$ cat src/rtl/pos_pkg.sv
// Shared definitions for the programmable product-of-sums evaluator.
//   state_e  : sweep FSM states (S_IDLE, S_SWEEP)
//   mask_w() : truth-table width for an n-input function (1 << n)
package pos_pkg;

  typedef enum logic [0:0] {
    S_IDLE  = 1'b0,
    S_SWEEP = 1'b1
  } state_e;

  function automatic int mask_w(input int n);
    return 1 << n;
  endfunction

endpackage

$ cat src/rtl/pos_mask_bank.sv
// N_CH maxterm mask registers with a single write port and a combinational
// lookup. A set mask bit forces that channel's output to 0 for the
// corresponding input combination.
//   clk, rst_n   : clock, synchronous active-low reset (masks <- RESET_MASK)
//   wr_en_i      : write strobe (already qualified by the handshake)
//   wr_ch_i      : channel to write; values >= N_CH match no channel
//   wr_mask_i    : new mask
//   rd_idx_i     : combination to evaluate
//   rd_data_o    : bit k = ~mask_k[rd_idx_i]
module pos_mask_bank
  import pos_pkg::*;
#(
  parameter int          N_IN       = 4,
  parameter int          N_CH       = 1,
  parameter logic [63:0] RESET_MASK = 64'h551F,
  localparam int         MASK_W     = mask_w(N_IN),
  localparam int         CH_W       = (N_CH > 1) ? $clog2(N_CH) : 1
) (
  input  logic              clk,
  input  logic              rst_n,
  input  logic              wr_en_i,
  input  logic [CH_W-1:0]   wr_ch_i,
  input  logic [MASK_W-1:0] wr_mask_i,
  input  logic [N_IN-1:0]   rd_idx_i,
  output logic [N_CH-1:0]   rd_data_o
);

  for (genvar k = 0; k < N_CH; k++) begin : g_ch
    logic [MASK_W-1:0] mask_q;

    // Out-of-range channel numbers never equal any k, so they are dropped.
    always_ff @(posedge clk) begin
      if (!rst_n)
        mask_q <= RESET_MASK[MASK_W-1:0];
      else if (wr_en_i && (wr_ch_i == CH_W'(k)))
        mask_q <= wr_mask_i;
    end

    assign rd_data_o[k] = ~mask_q[rd_idx_i];
  end

endmodule

$ cat src/rtl/pos_prog_eval.sv
// Programmable multi-channel product-of-sums evaluator: valid/ready input
// stream, registered output, optional truth-table sweep engine.
// Build option: define POS_SWEEP_EN to include the sweep FSM and counter;
// otherwise sweep_start is ignored and sweep_busy/out_last are tied 0.
//   clk, rst_n              : clock, synchronous active-low reset
//   cfg_valid/ready/ch/mask : mask write port (blocked during a sweep)
//   in_valid/ready/data     : combination stream (blocked during a sweep)
//   sweep_start, sweep_busy : sweep trigger pulse and status
//   out_valid/ready         : result handshake
//   out_data, out_index     : per-channel result and its combination
//   out_last                : final beat of a sweep
module pos_prog_eval
  import pos_pkg::*;
#(
  parameter int          N_IN       = 4,
  parameter int          N_CH       = 1,
  parameter logic [63:0] RESET_MASK = 64'h551F,
  localparam int         MASK_W     = mask_w(N_IN),
  localparam int         CH_W       = (N_CH > 1) ? $clog2(N_CH) : 1
) (
  input  logic              clk,
  input  logic              rst_n,
  input  logic              cfg_valid,
  output logic              cfg_ready,
  input  logic [CH_W-1:0]   cfg_ch,
  input  logic [MASK_W-1:0] cfg_mask,
  input  logic              in_valid,
  output logic              in_ready,
  input  logic [N_IN-1:0]   in_data,
  input  logic              sweep_start,
  output logic              sweep_busy,
  output logic              out_valid,
  input  logic              out_ready,
  output logic [N_CH-1:0]   out_data,
  output logic [N_IN-1:0]   out_index,
  output logic              out_last
);

  localparam int CNT_W = N_IN + 1;

  logic              out_valid_q, out_valid_d;
  logic [N_CH-1:0]   out_data_q,  out_data_d;
  logic [N_IN-1:0]   out_index_q, out_index_d;
  logic              free, in_fire, sweep_load, load;
  logic              busy;
  logic [N_IN-1:0]   rd_idx;
  logic [N_CH-1:0]   rd_data;

  // Output register can take a new beat when empty or being drained.
  assign free      = ~out_valid_q | out_ready;
  assign in_ready  = ~busy & free;
  assign cfg_ready = ~busy;
  assign in_fire   = in_valid & in_ready;
  assign load      = in_fire | sweep_load;

  // Lookup reads registered masks, so a same-cycle write is seen only by
  // later inputs.
  pos_mask_bank #(
    .N_IN       (N_IN),
    .N_CH       (N_CH),
    .RESET_MASK (RESET_MASK)
  ) u_bank (
    .clk       (clk),
    .rst_n     (rst_n),
    .wr_en_i   (cfg_valid & cfg_ready),
    .wr_ch_i   (cfg_ch),
    .wr_mask_i (cfg_mask),
    .rd_idx_i  (rd_idx),
    .rd_data_o (rd_data)
  );

`ifdef POS_SWEEP_EN
  state_e           state_q, state_d;
  logic [CNT_W-1:0] cnt_q, cnt_d;
  logic             out_last_q, out_last_d;
  logic             cnt_at_end;

  assign busy       = (state_q == S_SWEEP);
  assign sweep_load = busy & free;
  assign cnt_at_end = (cnt_q == CNT_W'(MASK_W - 1));
  assign rd_idx     = busy ? cnt_q[N_IN-1:0] : in_data;

  always_comb begin
    state_d    = state_q;
    cnt_d      = cnt_q;
    out_last_d = out_last_q;
    if (state_q == S_IDLE) begin
      if (sweep_start) begin
        state_d = S_SWEEP;
        cnt_d   = '0;
      end
    end else if (free) begin
      cnt_d = cnt_q + 1'b1;
      if (cnt_at_end) state_d = S_IDLE;
    end
    // Stream beats always clear out_last; sweep beats flag the final index.
    if (load) out_last_d = sweep_load & cnt_at_end;
  end

  always_ff @(posedge clk) begin
    if (!rst_n) begin
      state_q    <= S_IDLE;
      cnt_q      <= '0;
      out_last_q <= 1'b0;
    end else begin
      state_q    <= state_d;
      cnt_q      <= cnt_d;
      out_last_q <= out_last_d;
    end
  end

  assign out_last = out_last_q;
`else
  logic unused_sweep_start;

  assign unused_sweep_start = sweep_start;
  assign busy               = 1'b0;
  assign sweep_load         = 1'b0;
  assign rd_idx             = in_data;
  assign out_last           = 1'b0;
`endif

  assign sweep_busy = busy;

  always_comb begin
    out_valid_d = out_valid_q;
    out_data_d  = out_data_q;
    out_index_d = out_index_q;
    if (free) begin
      out_valid_d = load;
      if (load) begin
        out_data_d  = rd_data;
        out_index_d = rd_idx;
      end
    end
  end

  always_ff @(posedge clk) begin
    if (!rst_n) begin
      out_valid_q <= 1'b0;
      out_data_q  <= '0;
      out_index_q <= '0;
    end else begin
      out_valid_q <= out_valid_d;
      out_data_q  <= out_data_d;
      out_index_q <= out_index_d;
    end
  end

  assign out_valid = out_valid_q;
  assign out_data  = out_data_q;
  assign out_index = out_index_q;

endmodule

$ cat config.mk
export PLATFORM = asap7
export DESIGN_NAME = pos_prog_eval
export DESIGN_NICKNAME = d
export VERILOG_FILES = /design/src/rtl/pos_pkg.sv /design/src/rtl/pos_mask_bank.sv /design/src/rtl/pos_prog_eval.sv
export SDC_FILE = /design/constraint.sdc
export NUM_CORES = 1
export LEC_CHECK = 0
export BUFFER_PORTS_ARGS = -buffer_cell BUFx2_ASAP7_75t_R
export CAP_MARGIN = 15
export CORE_UTILIZATION = 49
export CORNER = TC
export CTS_CLUSTER_DIAMETER = 25
export DETAILED_ROUTE_END_ITERATION = 10
export PLACE_DENSITY = 0.8
export SLEW_MARGIN = 20
export SYNTH_ARGS = -nofsm -noshare
export SYNTH_HDL_FRONTEND = slang
export SYNTH_SLANG_ARGS = --single-unit
$ cat constraint.sdc
# times in ps, capacitances in fF
create_clock -name clk -period 340 [get_ports clk]
set_input_delay 17 -clock clk [delete_from_list [all_inputs] [get_ports clk]]
set_output_delay 17 -clock clk [all_outputs]
set_load 5 [all_outputs]
==> results.cfg, run 1 <==
[setup_path]
critPathLaunchType = flop
worst-path-max-fanout = 8
worstPathRequired_ps = 380
crit_chain = NOR2x2 > INVx2 > AND2x2 > AND3x1 > AO221x2
crit_slowest_cell = DFFHQNx1
critical_path_class = flop to flop
critPathMaxStageDelay_ps = 68
cp.arrival_ps = 239
cp-end-kind = flop

[final_layout]
drive_gt1_frac = 0.463
fin_util = 0.675
fillCellCount = 174
nNetsFinal = 205
syn2layout_area_growth_pct = 30.5
multi_input_area_um2 = 7.79
antennaDiodeCount = 0
regArea_um2 = 6.42

[sta]
rsz0062_at_grt = no
hold_violations = 0
drv_slew = 0
worst_pin_slew_ps = 133
final.min_clock_period_ps = 199
period_share = 0.585
slew-limit-headroom = 0.584
skew_ps = 3.99
max_freq_ghz = 5.03
setup_violations = 0
finalSetupTns_ps = 0
holdWs_ps = 6.48

[place]
routabilityCongestion = 0.470
port_buffers = 32
dp.final_hpwl_um = 212

[detailed_routing]
wirelength_m2_um = 101
route.vias.total = 1176
m4WireLength_um = 24
post-route-drc-count = 0
drt-initial-drc-count = 21
wl_m3_um = 143
via_per_inst = 5.42
antenna_left = 0
wl_per_cell_um = 1.30
drtPass1Iterations = 3
wl_um = 283
top_layer = M5

[logic_synthesis]
syn_inst = 129
synthAdderAreaFrac = 0
yosys.area_share.simple = 0.293
synth_area_per_cell_um2 = 0.120
ys_seq_area_frac = 0.413
syn_area_um2 = 15.5
synth.ff_latch_count = 22
yosys-top-cells-area = DFFHQNx1 41%, AO21x1 10%, NAND2x1 10%
yosysTopAreaCell = DFFHQNx1
synth_top_cell_area_share = 0.413
synth_xor_area_frac = 0
synth_compound_area_frac = 0.208
synth_cell_types = 18
yosys_warnings = 1
synth_comb_area_leader = simple AND/OR/NAND/NOR gates

[run_status]
status = finished, final reports clean

[die]
dieHeight_um = 7.63
dieArea_um2 = 58.2
rows = 20
chipWidth_um = 7.63
ios = 37
core_area_um2 = 30.0
start_util = 0.517

[clocking]
clockBufferDepth = 2
clkLatencyLatePin_ps = 48
numCtsBuffers = 3
path_clk_slew_ps = 37
cts_root_buffer = BUFx2
cts_tree = done
numClockSinks = 22
cts_max_level = 1

[power_and_ir_drop]
power.density_nw_per_um2 = 7920
peakVddDrop_mv = 4.43
leakagePower_uw = 0.0165

[grt]
grt_max_degree = 25
grt_pass1_wl_um = 475
grt.overflow.total = 0
grt_pass1_vias = 1220
track_usage = 0.0621

[min_path]
min_path_type = input pin to flop

[run]
cap_violations = 0
-- through the flow --
stage               total power (uW)  worst slack [ps]  cells  area (um^2)
floorplan                        113               131    130         15.6
global placement                 122               122    195         18.6
detailed placement               123               117    195         18.6
CTS                              161               141    216         20.2
global route                     165               136    217         20.3
finish                           161               141    217         20.3
-- cells in the final DEF, fill, tap and decap left out --
| master | n |
|---|---|
| OA21x2 | 1 |
| OA211x2 | 12 |
| DFFHQNx1 | 22 |
| INVx1 | 11 |
| NOR2x1 | 9 |
| AND2x2 | 9 |
| AND3x1 | 2 |
| OR3x1 | 10 |
| AO221x2 | 1 |
| BUFx6f | 1 |
| NAND2x1 | 18 |
| NOR2x2 | 1 |
| AO21x1 | 18 |
| BUFx4f | 1 |
| BUFx2 | 53 |
| TIELOx1 | 2 |
| AND4x1 | 2 |
| INVx2 | 3 |
| TIEHIx1 | 1 |
-- repair_timing --
| item | 4_1_cts | 5_1_grt |
|---|---|---|
| resized for setup | 0 | 0 |
| setup buffers | 0 | 0 |
| hold endpoints to repair | 17 | 1 |
| hold buffers | 17 | 1 |
-- logic make-up (layout without fill, tap and decap cells) --
kind of cell	count (synthesis)	after routing
buffers and inverters	22	69
DFF	22	22
AOI/OAI and AO/OA	32	32
other	2	3
and+or+nand+nor	51	51
-- registers in the layout (all words and copies together) (netlist names) --
register            cells
u_bank.g_ch.mask_q     16
out_valid               1
out_index               4
out_data                1
-- where the power goes --
group          total [uW]  switching [uW]  internal [uW]
Sequential           83.8            2.46           81.4
Combinational        39.1            19.2           19.9
Clock                37.7            23.2           14.5
-- final cells by class --
type	instances	area share
sequential	22	0.316
clock buffer	4	0.0165
timing repair buffer	51	0.187
tie	3	0.00647
multi-input combinational	83	0.384
tap	40	0.0575
inverter	14	0.0324
-- cell usage after synthesis --
cell and n:
NOR2x1 9, AND2x2 9, OA21x2 1, AO21x1 18
TIEHIx1 1, NAND2x1 18, AND4x1 2, BUFx3 1
AO221x2 1, DFFHQNx1 22, AND3x1 2, TIELOx1 1
BUFx2 7, INVx1 11, OA211x2 12, NOR2x2 1
INVx2 3, OR3x1 10
-- worst max-delay path: cells and delay by family, from the launching register on --
| family | cells | cell delay, ps |
|---|---|---|
| AOI/OAI and AO/OA | 1 | 31 |
| and+or+nand+nor | 3 | 81 |
| DFF | 1 | 68 |
| buffers and inverters | 1 | 11 |
-- path summary, 6_finish.rpt --
check                                              from                                     to  slack [ps]  cells past startpoint
setup / recovery                 out_valid$_SDFFE_PN0P_                  out_data$_SDFFE_PN0P_         141                      5
hold / removal                                 in_valid                 out_valid$_SDFFE_PN0P_           6                      3
setup reg to reg                 out_valid$_SDFFE_PN0P_                  out_data$_SDFFE_PN0P_         141                      5
hold reg to reg   u_bank.g_ch[0].mask_q[2]$_SDFFE_PN1P_  u_bank.g_ch[0].mask_q[2]$_SDFFE_PN1P_          63                      2
-- metal layers --
metal	vias up	GRT usage
M5	0	0.0253
M3	58	0.130
M1	517	-
M4	18	0.0269
M7	-	0
M6	0	0
M2	583	0.121
No activity file was read; power rests on OpenSTA's default activity.
==> run 2, diff against run 1 <==
- clock period: 340 -> 210 ps (I/O delays scaled with it)
==> run 2 against run 1 <==
Effect of this change: combinational power up 69%; hold slack got worse by 3.2 ps; total power increased by 63%; clock-buffer cell count stayed put; die area unchanged; via count is 3.4% higher; non-clock buffer count up 8; core utilization is 2.0 points higher; sequential power rose by 62%; first-iteration DRC count up 9.5%; clock power up 62%; critical path type unchanged; critical endpoint unchanged; highest routed layer unchanged.
==> results.cfg, run 2 (synthesized netlist as in run 1, its figures left out) <==
[setup_path]
critPathMaxStageDelay_ps = 63
timing.rr.end = out_data$_SDFFE_PN0P_
r2r_slack_ps = 19
r2r_start = u_bank.g_ch[0].mask_q[11]$_SDFFE_PN0P_
crit_slowest_cell = DFFHQNx1
cp.arrival_ps = 237
path_delay_family = simple AND/OR/NAND/NOR gates
critPathLaunchType = flop
critical_path_class = flop to flop
crit_chain = AND2x2 > AO21x1 > OR3x1 > AND4x1 > AO221x2
worstPathRequired_ps = 257
reg2regPathDepth = 5
critical_path.n_buffers_inverters = 0
cp-end-kind = flop
worst-path-max-fanout = 2

[clocking]
clkLatencyLatePin_ps = 49
cts_tree = done
cts_root_buffer = BUFx2
numCtsBuffers = 3
cts_resized = 0
path_clk_slew_ps = 40
clockBufferDepth = 2
numClockSinks = 22
cts_max_level = 1

[min_path]
worstHoldStart = cfg_mask[7]
whs_path_depth = 3
min_path_type = input pin to flop
holdPathEnd = u_bank.g_ch[0].mask_q[7]$_SDFFE_PN0P_

[sta]
period_share = 0.909
skew_ps = 5.93
max_freq_ghz = 5.24
slew-limit-headroom = 0.856
hold_violations = 0
final.min_clock_period_ps = 191
finalSetupTns_ps = 0
worst_pin_slew_ps = 46.2
rsz0062_at_grt = no
setup_violations = 0
drv_slew = 0

[die]
chipWidth_um = 7.63
core_area_um2 = 30.0
dieHeight_um = 7.63
ios = 37
dieArea_um2 = 58.2
start_util = 0.517
rows = 20

[final_layout]
syn2layout_area_growth_pct = 34.4
drive_gt1_frac = 0.486
layout.cells.most_common_list = 59 x BUFx2, 22 x DFFHQNx1, 18 x NAND2x1, 18 x AO21x1, 12 x OA211x2
largest_reg_flops = 16
fillCellCount = 193
antennaDiodeCount = 0
layout_commonest_cell = BUFx2
top_register = u_bank.g_ch.mask_q
nNetsFinal = 213

[power_and_ir_drop]
power.density_nw_per_um2 = 12600
power_frac_seq = 0.517
peakVddDrop_mv = 7.59
switchingPower_uw = 73.0
p_total_uw = 263
pwr-share-clk = 0.232
power.internal_uw = 190
p_sw_frac = 0.278
leakagePower_uw = 0.0172
power_frac_comb = 0.252

[grt]
grt_busiest_layer = M3
grt_util_m3 = 0.132
grt_pass1_vias = 1242
grt_pass1_wl_um = 491
m4_usage = 0.0254
use_m2 = 0.130
track_usage = 0.0644
grt.overflow.total = 0
grt_max_degree = 31

[run]
cap_violations = 0

[detailed_routing]
post-route-drc-count = 0
drt-initial-drc-count = 23
antenna_left = 0
wl_um = 284
wl_per_cell_um = 1.26
route.vias.total = 1216
drtPass1Iterations = 2
via_per_inst = 5.40

[place]
dp.final_hpwl_um = 209
port_buffers = 32
routabilityCongestion = 0.471

[run_status]
status = finished, final reports clean
[run 2: cell types whose count changed in the layout (fill, tap and decap cells not counted), sizes merged]
| cell | change |
|---|---|
| BUF | +8 |
[run 2: worst reg2reg max path, stage delays in order (launching register included)]
cell and delay [ps]:
DFFHQNx1 63, AND2x2 26, AO21x1 21, OR3x1 28, AND4x1 17, AO221x2 34
[run 2: layout make-up]
type                       count  area (um^2)  share of cell area
inverter                      14        0.656              0.0314
sequential                    22         6.42               0.307
timing repair buffer          59         4.40               0.211
tap                           40         1.17              0.0558
tie                            3        0.131             0.00628
multi-input combinational     83         7.79               0.373
clock buffer                   4        0.335              0.0161
[run 2: power by group through the flow]
stage	Combinational [uW]	Clock [uW]	Sequential [uW]
floorplan	43.0	0	140
global placement	57.9	0	141
detailed placement	58.5	0	141
CTS	65.6	61.8	136
global route	69.3	65.7	136
finish	66.1	60.9	136
[run 2: layer usage]
layer	part of all wire	wire length, um
M2	0.38	108
M3	0.47	133
M4	0.099	28
M5	0.046	13
M6	0	0
M7	0	0
[run 2: worst max path at each step]
| stage | from | depth (start not counted) | end |
|---|---|---|---|
| 2_1_floorplan | out_valid$_SDFFE_PN0P_ | 5 | out_data$_SDFFE_PN0P_ |
| 3_3_place_gp | out_valid$_SDFFE_PN0P_ | 6 | out_index[0]$_SDFFE_PN0P_ |
| 3_5_place_dp | out_valid$_SDFFE_PN0P_ | 6 | out_index[0]$_SDFFE_PN0P_ |
| 4_1_cts | out_valid$_SDFFE_PN0P_ | 6 | out_index[0]$_SDFFE_PN0P_ |
| 5_1_grt | out_valid$_SDFFE_PN0P_ | 6 | out_index[0]$_SDFFE_PN0P_ |
| 6_report | u_bank.g_ch[0].mask_q[11]$_SDFFE_PN0P_ | 5 | out_data$_SDFFE_PN0P_ |
[run 2: metrics by stage]
| step | utilization | instance area (um^2) | setup slack [ps] | hold slack [ps] | std cells |
|---|---|---|---|---|---|
| after detailed placement | 0.626 | 18.8 | 19.4 | 41.5 | 197 |
| after global placement | 0.626 | 18.8 | 21.1 | 41.3 | 197 |
| after global routing | 0.696 | 20.9 | 14.1 | 0.674 | 225 |
| after floorplan | - | 15.6 | 1.27 | 21.4 | 130 |
| final | 0.696 | 20.9 | 19.1 | 3.31 | 225 |
| after CTS | 0.691 | 20.7 | 18.8 | 3.38 | 223 |
[run 2: repair_timing]
action,in CTS,in global routing
setup buffers,0,0
hold buffers,22,2
endpoints found under the hold margin,17,2
==> run 3, diff against run 2 <==
--- a/config.mk
+++ b/config.mk
@@ -8,4 +8,5 @@
 export BUFFER_PORTS_ARGS = -buffer_cell BUFx2_ASAP7_75t_R
 export CAP_MARGIN = 15
+export CORE_MARGIN = 2
 export CORE_UTILIZATION = 49
 export CORNER = TC
==> constraint.sdc (replaced) <==
# times in ps, capacitances in fF
create_clock -name clk -period 210 [get_ports clk]
set_input_delay 21 -clock clk [delete_from_list [all_inputs] [get_ports clk]]
set_output_delay 21 -clock clk [all_outputs]
set_load 5 [all_outputs]
==> run 3 against run 2 <==
Effect of this change: setup slack got worse by 6.2 ps; global-route usage down 2.4 points; core utilization fell by 3.8 points; final cell count decreased by 6.7%; clock skew decreased by 2.3 ps; critical path type is now flop to output pin; critical endpoint is now in_ready; largest power group unchanged; highest routed layer unchanged.
==> results.cfg, run 3 (synthesized netlist as in run 1, its figures left out) <==
[final_layout]
top_register = u_bank.g_ch.mask_q
stdcell_count = 210
largest_reg_flops = 16
syn2layout_area_growth_pct = 27.1
antennaDiodeCount = 0
layout.cells.most_common_list = 45 x BUFx2, 22 x DFFHQNx1, 18 x NAND2x1, 18 x AO21x1, 12 x OA211x2
fillCellCount = 171
drive_gt1_frac = 0.441
multi_input_area_um2 = 7.79
nNetsFinal = 199
layout_commonest_cell = BUFx2
regArea_um2 = 6.42

[detailed_routing]
via_per_inst = 5.58
drt-initial-drc-count = 49
antenna_left = 0
route.vias.total = 1171
wl_per_cell_um = 1.44
post-route-drc-count = 0
wirelength_m2_um = 109
drtPass1Iterations = 2
wl_m3_um = 134
wl_um = 302
m4WireLength_um = 38

[grt]
grt_pass1_vias = 1141
grt_max_degree = 29
track_usage = 0.0408
grt_pass1_wl_um = 491
grt.overflow.total = 0

[die]
core_area_um2 = 30.0
chipWidth_um = 9.63
rows = 20
start_util = 0.517
ios = 37
dieArea_um2 = 92.8
dieHeight_um = 9.63

[setup_path]
worst-path-max-fanout = 5
worstPathRequired_ps = 189
critical_path_class = flop to output pin
cp.arrival_ps = 176
critPathLaunchType = flop
r2r_start = out_valid$_SDFFE_PN0P_
crit_path_start = out_valid$_SDFFE_PN0P_
cp-end-kind = output pin
r2r_slack_ps = 19

[sta]
hold_violations = 0
max_freq_ghz = 5.07
setup_violations = 0
rsz0062_at_grt = no
worst_pin_slew_ps = 49.9
skew_ps = 3.59
slew-limit-headroom = 0.844
final.min_clock_period_ps = 197
finalSetupTns_ps = 0
period_share = 0.939
setup_slack_ps = 12.8
drv_slew = 0

[place]
port_buffers = 32
dp_cells = 197
routabilityCongestion = 0.486
dp_worst_setup_slack_ps = 19.0
dp.final_hpwl_um = 244

[clocking]
cts_max_level = 1
cts_root_buffer = BUFx2
cts_tree = done
cts_post_setup_buffers_inserted = 0
numCtsBuffers = 3
path_clk_slew_ps = 35
numClockSinks = 22
clockBufferDepth = 2
clkLatencyLatePin_ps = 47

[min_path]
worstHoldStart = cfg_mask[10]
min_path_type = input pin to flop

[run_status]
status = finished, final reports clean

[power_and_ir_drop]
power.density_nw_per_um2 = 12600
leakagePower_uw = 0.0160
peakVddDrop_mv = 5.90

[run]
cap_violations = 0
## run 3: final cells by class
type                    count  area share
tie cells                   3     0.00664
repair buffers             45       0.171
multi-input cells          83       0.394
inverters                  14      0.0332
clock buffers               3      0.0111
well taps                  40      0.0590
flip-flops and latches     22       0.325
## run 3: critical path, cell delays in order (launching register included)
cell and delay, ps:
DFFHQNx1 67, NOR2x2 22, INVx2 11, BUFx2 28
## run 3: metrics by stage
step | util | hold WS, ps | power, uW | instance area (um^2)
after floorplan | - | 31.9 | 184 | 15.6
after detailed placement | 0.626 | 52.0 | 200 | 18.8
final | 0.658 | 1.44 | 248 | 19.8
after CTS | 0.653 | 0.363 | 249 | 19.6
after global routing | 0.658 | 0.0845 | 255 | 19.8
after global placement | 0.626 | 51.7 | 199 | 18.8
## run 3: final timing paths
kind	depth (start not counted)	to
worst max-delay path	3	in_ready
worst max register to register	6	out_index[0]$_SDFFE_PN0P_
worst min-delay path	4	u_bank.g_ch[0].mask_q[10]$_SDFFE_PN1P_
worst min register to register	2	u_bank.g_ch[0].mask_q[3]$_SDFFE_PN1P_
## run 3: where the power goes
part           leakage (uW)  internal, uW  switching (uW)
logic                0.0109          31.1            30.7
registers           0.00489           132            3.89
clock network      0.000205          15.0            35.8
total                0.0160           178            70.4
## run 3: timing repair
item,CTS,global route
hold buffers,8,2
endpoints found under the hold margin,8,2
resized for setup,0,0
## run 3: metal layers
metal  vias to the layer above  GRT usage  part of all wire
M1                         504          -                 -
M4                          21     0.0241              0.13
M7                           -          0                 0
M3                          62     0.0747              0.44
M5                           0     0.0208             0.063
M6                           0          0                 0
M2                         584     0.0816              0.36
